<file path="config.mk">
export PLATFORM = asap7
export DESIGN_NAME = ctech_lib_cdc_toggle_tx
export DESIGN_NICKNAME = d
export VERILOG_FILES = /design/src/rtl/ctech_lib_cdc_toggle_tx.sv
export SDC_FILE = /design/constraint.sdc
export NUM_CORES = 1
export LEC_CHECK = 0
export BUFFER_PORTS_ARGS = -buffer_cell BUFx3_ASAP7_75t_R
export CAP_MARGIN = 20
export CORE_AREA = 1.2 1.2 5.3 5.5
export CORNER = TC
export DETAILED_ROUTE_END_ITERATION = 10
export DIE_AREA = 0 0 6.5 6.7
export SLEW_MARGIN = 40
export SYNTH_ARGS = -nofsm -noshare
export SYNTH_HDL_FRONTEND = slang
export SYNTH_SLANG_ARGS = --single-unit
</file>
<file path="constraint.sdc">
# times in ps, capacitances in fF
create_clock -name clk -period 480 [get_ports clk]
set_clock_uncertainty 5 [all_clocks]
set_input_delay 48 -clock clk [delete_from_list [all_inputs] [get_ports clk]]
set_output_delay 48 -clock clk [all_outputs]
set_load 1 [all_outputs]
</file>
<file path="src/rtl/ctech_lib_cdc_toggle_tx.sv">
// ctech_lib_cdc_toggle_tx
//   Source side of a toggle-handshake clock-domain crossing. A word offered
//   on in_valid/in_data is captured onto tx_data. One cycle later tx_req
//   toggles. The transfer completes once the synchronised tx_ack matches
//   tx_req. tx_data stays stable from capture until completion, so the
//   destination may sample it after it sees the req toggle.
//
// Parameters
//   WIDTH          data word width
//   SYNC_STAGES    tx_ack synchroniser depth, 2..4
//   TIMEOUT_CYCLES WAIT_ACK cycle limit (timeout build only)
//
// Ports
//   clk, rst       source clock, synchronous active-high reset
//   in_valid/in_data/in_ready   source-side valid/ready word input
//   tx_data, tx_req             held data bus and toggle request to dest
//   tx_ack                      toggle acknowledge from dest (asynchronous)
//   done                        one-cycle pulse on transfer completion
//   timeout_err                 sticky WAIT_ACK timeout flag (timeout build)
//
// Build option
//   CTECH_LIB_CDC_TOGGLE_TX_TIMEOUT_EN : adds the WAIT_ACK cycle counter and
//   the timeout_err port. The transfer is never aborted by a timeout.

module ctech_lib_cdc_toggle_tx #(
  parameter int WIDTH          = 1,
  parameter int SYNC_STAGES    = 3,
  parameter int TIMEOUT_CYCLES = 1023
) (
  input  logic             clk,
  input  logic             rst,
  input  logic             in_valid,
  input  logic [WIDTH-1:0] in_data,
  output logic             in_ready,
  output logic [WIDTH-1:0] tx_data,
  output logic             tx_req,
  input  logic             tx_ack,
  output logic             done
`ifdef CTECH_LIB_CDC_TOGGLE_TX_TIMEOUT_EN
  ,
  output logic             timeout_err
`endif
);

  if (SYNC_STAGES < 2 || SYNC_STAGES > 4) begin : g_bad_sync
    $error("SYNC_STAGES must be in 2..4");
  end
  if (TIMEOUT_CYCLES < 1) begin : g_bad_timeout
    $error("TIMEOUT_CYCLES must be at least 1");
  end

  typedef enum logic [1:0] {IDLE, SETUP, WAIT_ACK} state_t;

  state_t                 r_state, w_state_n;
  logic [SYNC_STAGES-1:0] r_sync;
  logic                   r_tx_req, w_tx_req_n;
  logic [WIDTH-1:0]       r_tx_data;
  logic                   w_ack_s, w_ready, w_load, w_done;

  // tx_ack is only ever observed through this chain.
  always_ff @(posedge clk) begin
    if (rst) r_sync <= '0;
    else     r_sync <= {r_sync[SYNC_STAGES-2:0], tx_ack};
  end

  assign w_ack_s = r_sync[SYNC_STAGES-1];

  // A mismatch in IDLE is a stale ack from before a reset. No new word is
  // taken until the destination side settles back to our req level.
  assign w_ready = !rst && (r_state == IDLE) && (w_ack_s == r_tx_req);

  always_comb begin
    w_state_n  = r_state;
    w_tx_req_n = r_tx_req;
    w_load     = 1'b0;
    w_done     = 1'b0;
    case (r_state)
      IDLE: begin
        if (in_valid && w_ready) begin
          w_load    = 1'b1;
          w_state_n = SETUP;
        end
      end
      // Data went out on the previous edge. The toggle follows one cycle
      // later so the bus settles before the request.
      SETUP: begin
        w_tx_req_n = ~r_tx_req;
        w_state_n  = WAIT_ACK;
      end
      WAIT_ACK: begin
        if (w_ack_s == r_tx_req) begin
          w_done    = 1'b1;
          w_state_n = IDLE;
        end
      end
      default: w_state_n = IDLE;
    endcase
  end

  always_ff @(posedge clk) begin
    if (rst) begin
      r_state   <= IDLE;
      r_tx_req  <= 1'b0;
      r_tx_data <= '0;
    end else begin
      r_state  <= w_state_n;
      r_tx_req <= w_tx_req_n;
      if (w_load) r_tx_data <= in_data;
    end
  end

  assign in_ready = w_ready;
  assign tx_data  = r_tx_data;
  assign tx_req   = r_tx_req;
  // A reset cycle aborts the transfer, so it must not report completion.
  assign done     = w_done && !rst;

`ifdef CTECH_LIB_CDC_TOGGLE_TX_TIMEOUT_EN
  localparam int               CW     = $clog2(TIMEOUT_CYCLES + 1);
  localparam logic [CW-1:0]    TO_MAX = CW'(TIMEOUT_CYCLES);

  logic [CW-1:0] r_to_cnt, w_to_cnt_n;
  logic          r_to_err;

  // The count includes the current cycle: it is 1 in the first WAIT_ACK
  // cycle. It saturates at the limit and drops to 0 outside WAIT_ACK.
  always_comb begin
    w_to_cnt_n = '0;
    if (w_state_n == WAIT_ACK) begin
      if (r_state != WAIT_ACK)  w_to_cnt_n = CW'(1);
      else if (r_to_cnt != TO_MAX) w_to_cnt_n = r_to_cnt + 1'b1;
      else                      w_to_cnt_n = r_to_cnt;
    end
  end

  always_ff @(posedge clk) begin
    if (rst) begin
      r_to_cnt <= '0;
      r_to_err <= 1'b0;
    end else begin
      r_to_cnt <= w_to_cnt_n;
      if (w_state_n == WAIT_ACK && w_to_cnt_n == TO_MAX) r_to_err <= 1'b1;
    end
  end

  assign timeout_err = r_to_err;
`endif

endmodule
</file>
==> results of run 1 <==
==> routing by layer <==
metal / up-vias / routed length [um] / global-route usage, % / part of all wire (%)
M1: 121 / - / - / -
M2: 144 / 29 / 5.03 / 41
M3: 18 / 28 / 4.19 / 40
M4: 4 / 11 / 3.01 / 16
M5: 0 / 1 / 0.309 / 1.4
M6: 0 / 0 / 0 / 0
M7: - / 0 / 0 / 0
==> power groups by stage <==
stage                     combinational [mW]  sequential (mW)  clock, mW
after floorplan                      0.00421           0.0203          0
after global placement               0.00673           0.0204          0
after detailed placement             0.00672           0.0204          0
after CTS                            0.00674           0.0199     0.0149
after global routing                 0.00704           0.0200     0.0158
final                                0.00663           0.0199     0.0147
==> logic make-up after synthesis <==
logic type | count (synthesis) | share of synthesized area [%]
AND/OR/NAND/NOR | 12 | 31.6
XOR/XNOR | 2 | 7.90
buffers and inverters | 5 | 5.15
AO/OA/AOI/OAI | 3 | 7.22
flip-flops | 7 | 48.1
==> registers in the layout, summed over array words and instances (netlist names) <==
signal	cells
r_sync	3
r_state	2
tx_data	1
tx_req	1
==> metrics by stage <==
stage	worst slack [ps]	area, um^2	total power [mW]
2_1_floorplan	291	4.24	0.0245
3_3_place_gp	272	5.82	0.0271
3_5_place_dp	272	5.82	0.0271
4_1_cts	229	6.11	0.0415
5_1_grt	221	6.11	0.0429
6_report	229	6.11	0.0413
==> worst paths after layout <==
check | slack (ps) | endpoint | cells after the start | startpoint
worst max-delay path | 229 | in_ready | 3 | tx_req
worst min-delay path | 17 | r_sync[1] | 2 | rst
worst max register to register | 285 | tx_data | 3 | tx_req
worst min register to register | 44 | r_sync[2] | 1 | r_sync[1]
==> placed cells by master, fill, tap and decap left out, drive strengths merged <==
cell type   n
OA21        1
AO21        1
NAND2       1
AND5        1
XOR2        1
AND2        2
AND4        2
XNOR2       1
AND3        2
NOR2        2
OA211       1
OR3         1
DFFHQN      7
INV         5
BUF        12
OR5         1
==> layout make-up <==
class	count	area [um^2]
multi-input combinational	17	1.98
inverter	5	0.219
timing repair buffer	8	0.700
fill	89	10.3
tap	30	0.875
sequential	7	2.04
clock buffer	4	0.292
==> Yosys cell counts <==
library cell,number,area [um^2]
AND2x2,2,0.175
AND3x1,2,0.175
AND4x2,2,0.233
AND5x2,1,0.292
AO21x1,1,0.0875
DFFHQNx1,7,2.04
INVx1,5,0.219
NAND2x1,1,0.0875
NOR2x1,2,0.175
OA211x2,1,0.117
OA21x2,1,0.102
OR3x1,1,0.0875
OR5x1,1,0.117
XNOR2x1,1,0.175
XOR2x2,1,0.160
==> metrics.txt, run 1 <==
status=finished clean; gr ovfl total=0; WL/cell=0.986 um; Detailed Route WL=70 um; CP cell instances=XNOR2x1, AND4x2, BUFx3; Logic pwr share=16.1%; FMAX=3.99 GHz; Synth Net Count=34; peak supply drop=1670 uV; slowest CP cell=DFFHQNx1; Int Pwr=0.0312 mW; final hold violations=0; yosys warns=1; PD cells=6760 nW/um^2; CP endpoint kind=output pin; vias in the first global route=303; Hold Path Class=primary input to flop; Slew HR=82.5%; Synth cell types=15; RSZ-0062 raised after global routing=false; Cell Count, Final, Fillers Out=71; num rows=15; core box area=16.4 um^2; share of cells above drive strength 1=48.8%; placed cells=67; Core Util, Final=37.2%; deepest clock path buffer count=2; H-tree Lvls=1; Inserted Clock Buffers=3; # clock sinks=7; residual DRC count=0; WP data arrival=198 ps; post-CTS setup buffers=0; total negative slack=0 ps; max_cap viols=0; I/O pin total=9; I/O Buffers=8; Syn Area/Cell=0.146 um^2; Worst-Margin Slew=56.0 ps; synthesized cell area=4.24 um^2; Crit Path Max Fanout=4; post-synthesis sequential area ratio=48.1%; worst path required time=427 ps; ANT nets after route=0; Setup-failing EPs final=0; first-pass GRT wire length=124 um; Detail Placement HPWL=59.7 um; period utilization=52.2%; GR Util All Layers=2.53%; Die X=6.50 um; routability cong.=0.448; Die Area=43.6 um^2; root buffer cell=BUFx2; Crit Path Category=flop to output pin; part of the power in registers=48.2%; Synth Instances=29; Sw Share=24.4%; clk slew on worst S/H paths=15 ps; Max stage delay on crit path=68 ps; worst hold margin=16.8 ps; # hold bufs at CTS=0; # diodes=0; count of state elements after synthesis=7; crit path time final=251 ps; Vias=287; CP delay by family, top=flip-flops; Pre-Repair DR Iteration Count=2; post-cts resize count=0; CTS tree=built; nets@finish=47; vias per cell=4.04; max-slew violation count=0; die height=6.70 um; CP Launch Type=flop; area delta synth->final=44.0%; pin count of the biggest net entering global routing=8; Starting Density=25.9%; P_sw=0.0101 mW; Buf/Inv on CP=1; Clock Latency Late Sink=37 ps; P_leak=4.76 nW; drt initial violations=23; power share of the clock group=35.7%
Note: power is estimated with default switching activity, not from simulation.
==> run 2, diff against run 1 <==
==> constraint.sdc (replaced) <==
# times in ps, capacitances in fF
create_clock -name clk -period 230 [get_ports clk]
set_clock_uncertainty 5 [all_clocks]
set_input_delay 23 -clock clk [delete_from_list [all_inputs] [get_ports clk]]
set_output_delay 23 -clock clk [all_outputs]
set_load 1 [all_outputs]
==> run 2 against run 1 <==
Core utilization grew 0.89 points. Cell area up 2.4%. Critical path depth unchanged. Critical path type unchanged. Critical endpoint unchanged. Largest cell class unchanged. Highest routed layer unchanged.
==> metrics.txt, run 2 (same netlist as run 1, synthesis figures left out) <==
status=finished clean; root buffer cell=BUFx2; Crit Path Max Fanout=4; area delta synth->final=47.4%; share of cells above drive strength 1=51.2%; Clock Latency Late Sink=37 ps; max_cap viols=0; I/O Buffers=8; PD cells=13,800 nW/um^2; core box area=16.4 um^2; P_leak=4.89 nW; CP cell instances=XNOR2x1, AND4x2, BUFx3; gr ovfl total=0; DP Area=5.82 um^2; Buf/Inv on CP=1; Pre-Repair DR Iteration Count=1; vias in the first global route=337; Detail Placement HPWL=57.1 um; pin count of the biggest net entering global routing=8; max-slew violation count=0; Starting Density=25.9%; RSZ-0062 raised after global routing=false; H-tree Lvls=1; worst path required time=202 ps; Core Util, Final=38.1%; commonest non-fill, non-tap cells in the layout=BUFx3, DFFHQNx1, BUFx2; die height=6.70 um; final hold violations=0; crit path time final=224 ps; max reg flops=3; nets@finish=49; CP Launch Type=flop; I/O pin total=9; Design Area, Final=6.25 um^2; residual DRC count=0; peak supply drop=2830 uV; Worst-Margin Slew=57.4 ps; routability cong.=0.448; CTS tree=built; drt initial violations=0; post-cts resize count=0; Hold Path Class=primary input to flop; Crit Path Category=flop to output pin; slowest CP cell=DFFHQNx1; period utilization=97.2%; Setup-failing EPs final=0; filler instances=91; # diodes=0; total negative slack=0 ps; most common cell after layout, fill and taps aside=BUFx3; Slew HR=82.1%; num rows=15; FMAX=4.47 GHz; Max stage delay on crit path=67 ps; GR Util All Layers=2.65%; area of the multi-input gates=1.98 um^2; WL/cell=1.03 um; Inserted Clock Buffers=3; vias per cell=4.33; largest register by flop count=r_sync; Vias=316; deepest clock path buffer count=2; CP endpoint kind=output pin; Detailed Route WL=75 um; Storage cell area=2.04 um^2; first-pass GRT wire length=133 um; # clock sinks=7; CP delay by family, top=flip-flops; largest registers=r_sync: 3 flops, r_state: 2 flops; Die X=6.50 um; clk slew on worst S/H paths=14 ps; WP data arrival=196 ps; ANT nets after route=0; Die Area=43.6 um^2
-- run 2: power breakdown --
group | leakage, nW | switching [mW] | internal, mW | total (mW)
Clock | 0.273 | 0.0130 | 0.0175 | 0.0305
Combinational | 3.05 | 0.00541 | 0.00900 | 0.0144
Sequential | 1.57 | 0.00248 | 0.0391 | 0.0416
Total | 4.89 | 0.0209 | 0.0656 | 0.0865
-- run 2: metal layers --
metal	wire length, um	track usage [%]	share of wire, %	vias to the layer above
M1	-	-	-	125
M2	31	4.62	41	168
M3	31	4.57	41	16
M4	9	3.30	12	7
M5	2	0.720	2.7	0
M6	0	0	0	0
M7	0	0	0	-
-- run 2: area by class of cell --
class,instances,share of cell area (%)
sequential,7,32.6
multi-input combinational,17,31.7
tap,30,14.0
timing repair buffer,10,13.5
inverter,5,3.50
clock buffer,4,4.66
-- run 2: worst paths after layout --
check        depth (start not counted)   endpoint       from  slack, ps
max                                  3   in_ready     tx_req          6
min                                  3  r_sync[1]        rst          7
max reg2reg                          3    tx_data     tx_req         35
min reg2reg                          1  r_sync[1]  r_sync[0]         44
-- run 2: timing repair --
| item | in CTS | in global routing |
|---|---|---|
| hold buffers | 2 | 0 |
| setup buffers | 0 | 0 |
| endpoints found under the hold margin | 3 | 0 |
-- run 2: tightest hold or removal path, cell delays in order --
cell,delay [ps]
BUFx2,13
BUFx3,17
NOR2x1,9
-- run 2: through the flow --
step           setup slack [ps]  std cells  power, mW  hold slack, ps
2_1_floorplan              40.9         29     0.0511            13.5
3_3_place_gp               36.8         67     0.0566            32.9
3_5_place_dp               37.2         67     0.0565            32.8
4_1_cts                    4.65         73     0.0871            6.80
5_1_grt                   0.258         73     0.0898            7.34
6_report                   6.33         73     0.0865            6.82
==> run 3, diff against run 2 <==
--- a/config.mk
+++ b/config.mk
@@ -7,10 +7,14 @@
 export LEC_CHECK = 0
 export BUFFER_PORTS_ARGS = -buffer_cell BUFx3_ASAP7_75t_R
 export CAP_MARGIN = 20
+export CELL_PAD_IN_SITES_DETAIL_PLACEMENT = 2
+export CELL_PAD_IN_SITES_GLOBAL_PLACEMENT = 2
 export CORE_AREA = 1.2 1.2 5.3 5.5
 export CORNER = TC
+export CTS_BUF_LIST = BUFx8_ASAP7_75t_R
 export DETAILED_ROUTE_END_ITERATION = 10
 export DIE_AREA = 0 0 6.5 6.7
+export PLACE_DENSITY_LB_ADDON = 0.1
 export SLEW_MARGIN = 40
 export SYNTH_ARGS = -nofsm -noshare
 export SYNTH_HDL_FRONTEND = slang
==> run 3 against run 2 <==
Hold slack lost 3.1 ps. Die area unchanged. Wire length increased by 17%. Sequential share of layout area decreased by 1.9 points. Cell count up 1.4%. First-iteration DRC count unchanged.
==> metrics.txt, run 3 (same netlist as run 1, synthesis figures left out) <==
setup ws final=8.98 ps; filler instances=99; routability cong.=0.449; CP Launch Type=flop; slowest CP cell=DFFHQNx1; RSZ-0062 raised after global routing=false; worst hold margin=3.74 ps; FMAX=4.52 GHz; most common cell after layout, fill and taps aside=BUFx3; Detailed Route WL=88 um; I/O pin total=9; period utilization=96.1%; area of the multi-input gates=1.98 um^2; WP data arrival=193 ps; DP Area=5.82 um^2; # diodes=0; status=finished clean; # clock sinks=7; Starting Density=25.9%; Pre-Repair DR Iteration Count=1; largest register by flop count=r_sync; Vias=318; Die X=6.50 um; residual DRC count=0; Storage cell area=2.04 um^2; Worst-Margin Slew=56.2 ps; max_cap viols=0; vias in the first global route=322; drt initial violations=0; worst path required time=202 ps; gr ovfl total=0; die height=6.70 um; max-slew violation count=0; peak supply drop=3840 uV; Crit Path Max Fanout=6; commonest non-fill, non-tap cells in the layout=BUFx3, DFFHQNx1, INVx1; first-pass GRT wire length=142 um; clk slew on worst S/H paths=11 ps; Clock Latency Late Sink=42 ps; root buffer cell=BUFx8; deepest clock path buffer count=2; nets@finish=50; CTS tree=built; crit path time final=221 ps; pin count of the biggest net entering global routing=8; GR Util All Layers=3.08%; Detail Placement HPWL=66.7 um; final hold violations=0; Max stage delay on crit path=69 ps; post-cts resize count=0; I/O Buffers=8; PD cells=17,900 nW/um^2; share of cells above drive strength 1=52.3%; Slew HR=82.4%; pre-CTS WS=35.8 ps; ANT nets after route=0; vias per cell=4.30; CP endpoint kind=output pin; core box area=16.4 um^2; WL/cell=1.19 um; Design Area, Final=6.63 um^2; max reg flops=3; area delta synth->final=56.3%; total negative slack=0 ps; Setup-failing EPs final=0; Inserted Clock Buffers=3; num rows=15; P_leak=5.55 nW; H-tree Lvls=1; largest registers=r_sync: 3 flops, r_state: 2 flops; Die Area=43.6 um^2; Core Util, Final=40.4%; Hold Path Class=primary input to flop; CP cell instances=INVx1, AND4x2, BUFx3; Crit Path Category=flop to output pin
run 3: per-stage QoR:
| step | cells | total power, mW |
|---|---|---|
| after global routing | 74 | 0.123 |
| final | 74 | 0.119 |
| after global placement | 67 | 0.0566 |
| after CTS | 73 | 0.119 |
| after detailed placement | 67 | 0.0567 |
| after floorplan | 29 | 0.0511 |
run 3: routing by layer:
metal | vias to the layer above | global-route usage, % | wire length, um
M7 | - | 0 | 0
M6 | 0 | 0 | 0
M5 | 0 | 2.98 | 8
M4 | 12 | 2.72 | 8
M3 | 12 | 5.34 | 40
M2 | 168 | 4.55 | 30
M1 | 126 | - | -
run 3: critical path: cells and delay by family, from the launching register on:
kind,cells,cell delay [ps]
simple gates,1,38
buf+inv,2,44
flops,1,69
run 3: report_power, final:
group	internal [mW]	leakage (nW)	switching (mW)
clock network	0.0450	0.767	0.0168
registers	0.0393	1.57	0.00217
logic	0.00955	3.21	0.00602
total	0.0939	5.55	0.0250
run 3: path summary, 6_finish.rpt:
check | end | cells past startpoint | slack (ps) | startpoint
hold reg to reg | r_sync[2] | 1 | 45 | r_sync[1]
setup reg to reg | tx_data | 4 | 27 | tx_req
setup / recovery | done | 3 | 9 | r_state[1]
hold / removal | r_sync[2] | 3 | 4 | rst
run 3: cell type report:
cell class | instances | share of cell area, %
sequential | 7 | 30.8
multi-input combinational | 17 | 29.9
timing repair buffer | 11 | 14.1
tap | 30 | 13.2
clock buffer | 3 | 7.91
inverter | 5 | 3.30
clock inverter | 1 | 0.879
run 3: repair_timing:
| item | in CTS | in global routing |
|---|---|---|
| setup buffers | 0 | 1 |
| endpoints found under the hold margin | 3 | 0 |
| hold buffers | 2 | 0 |
| setup endpoints to repair | 0 | 2 |
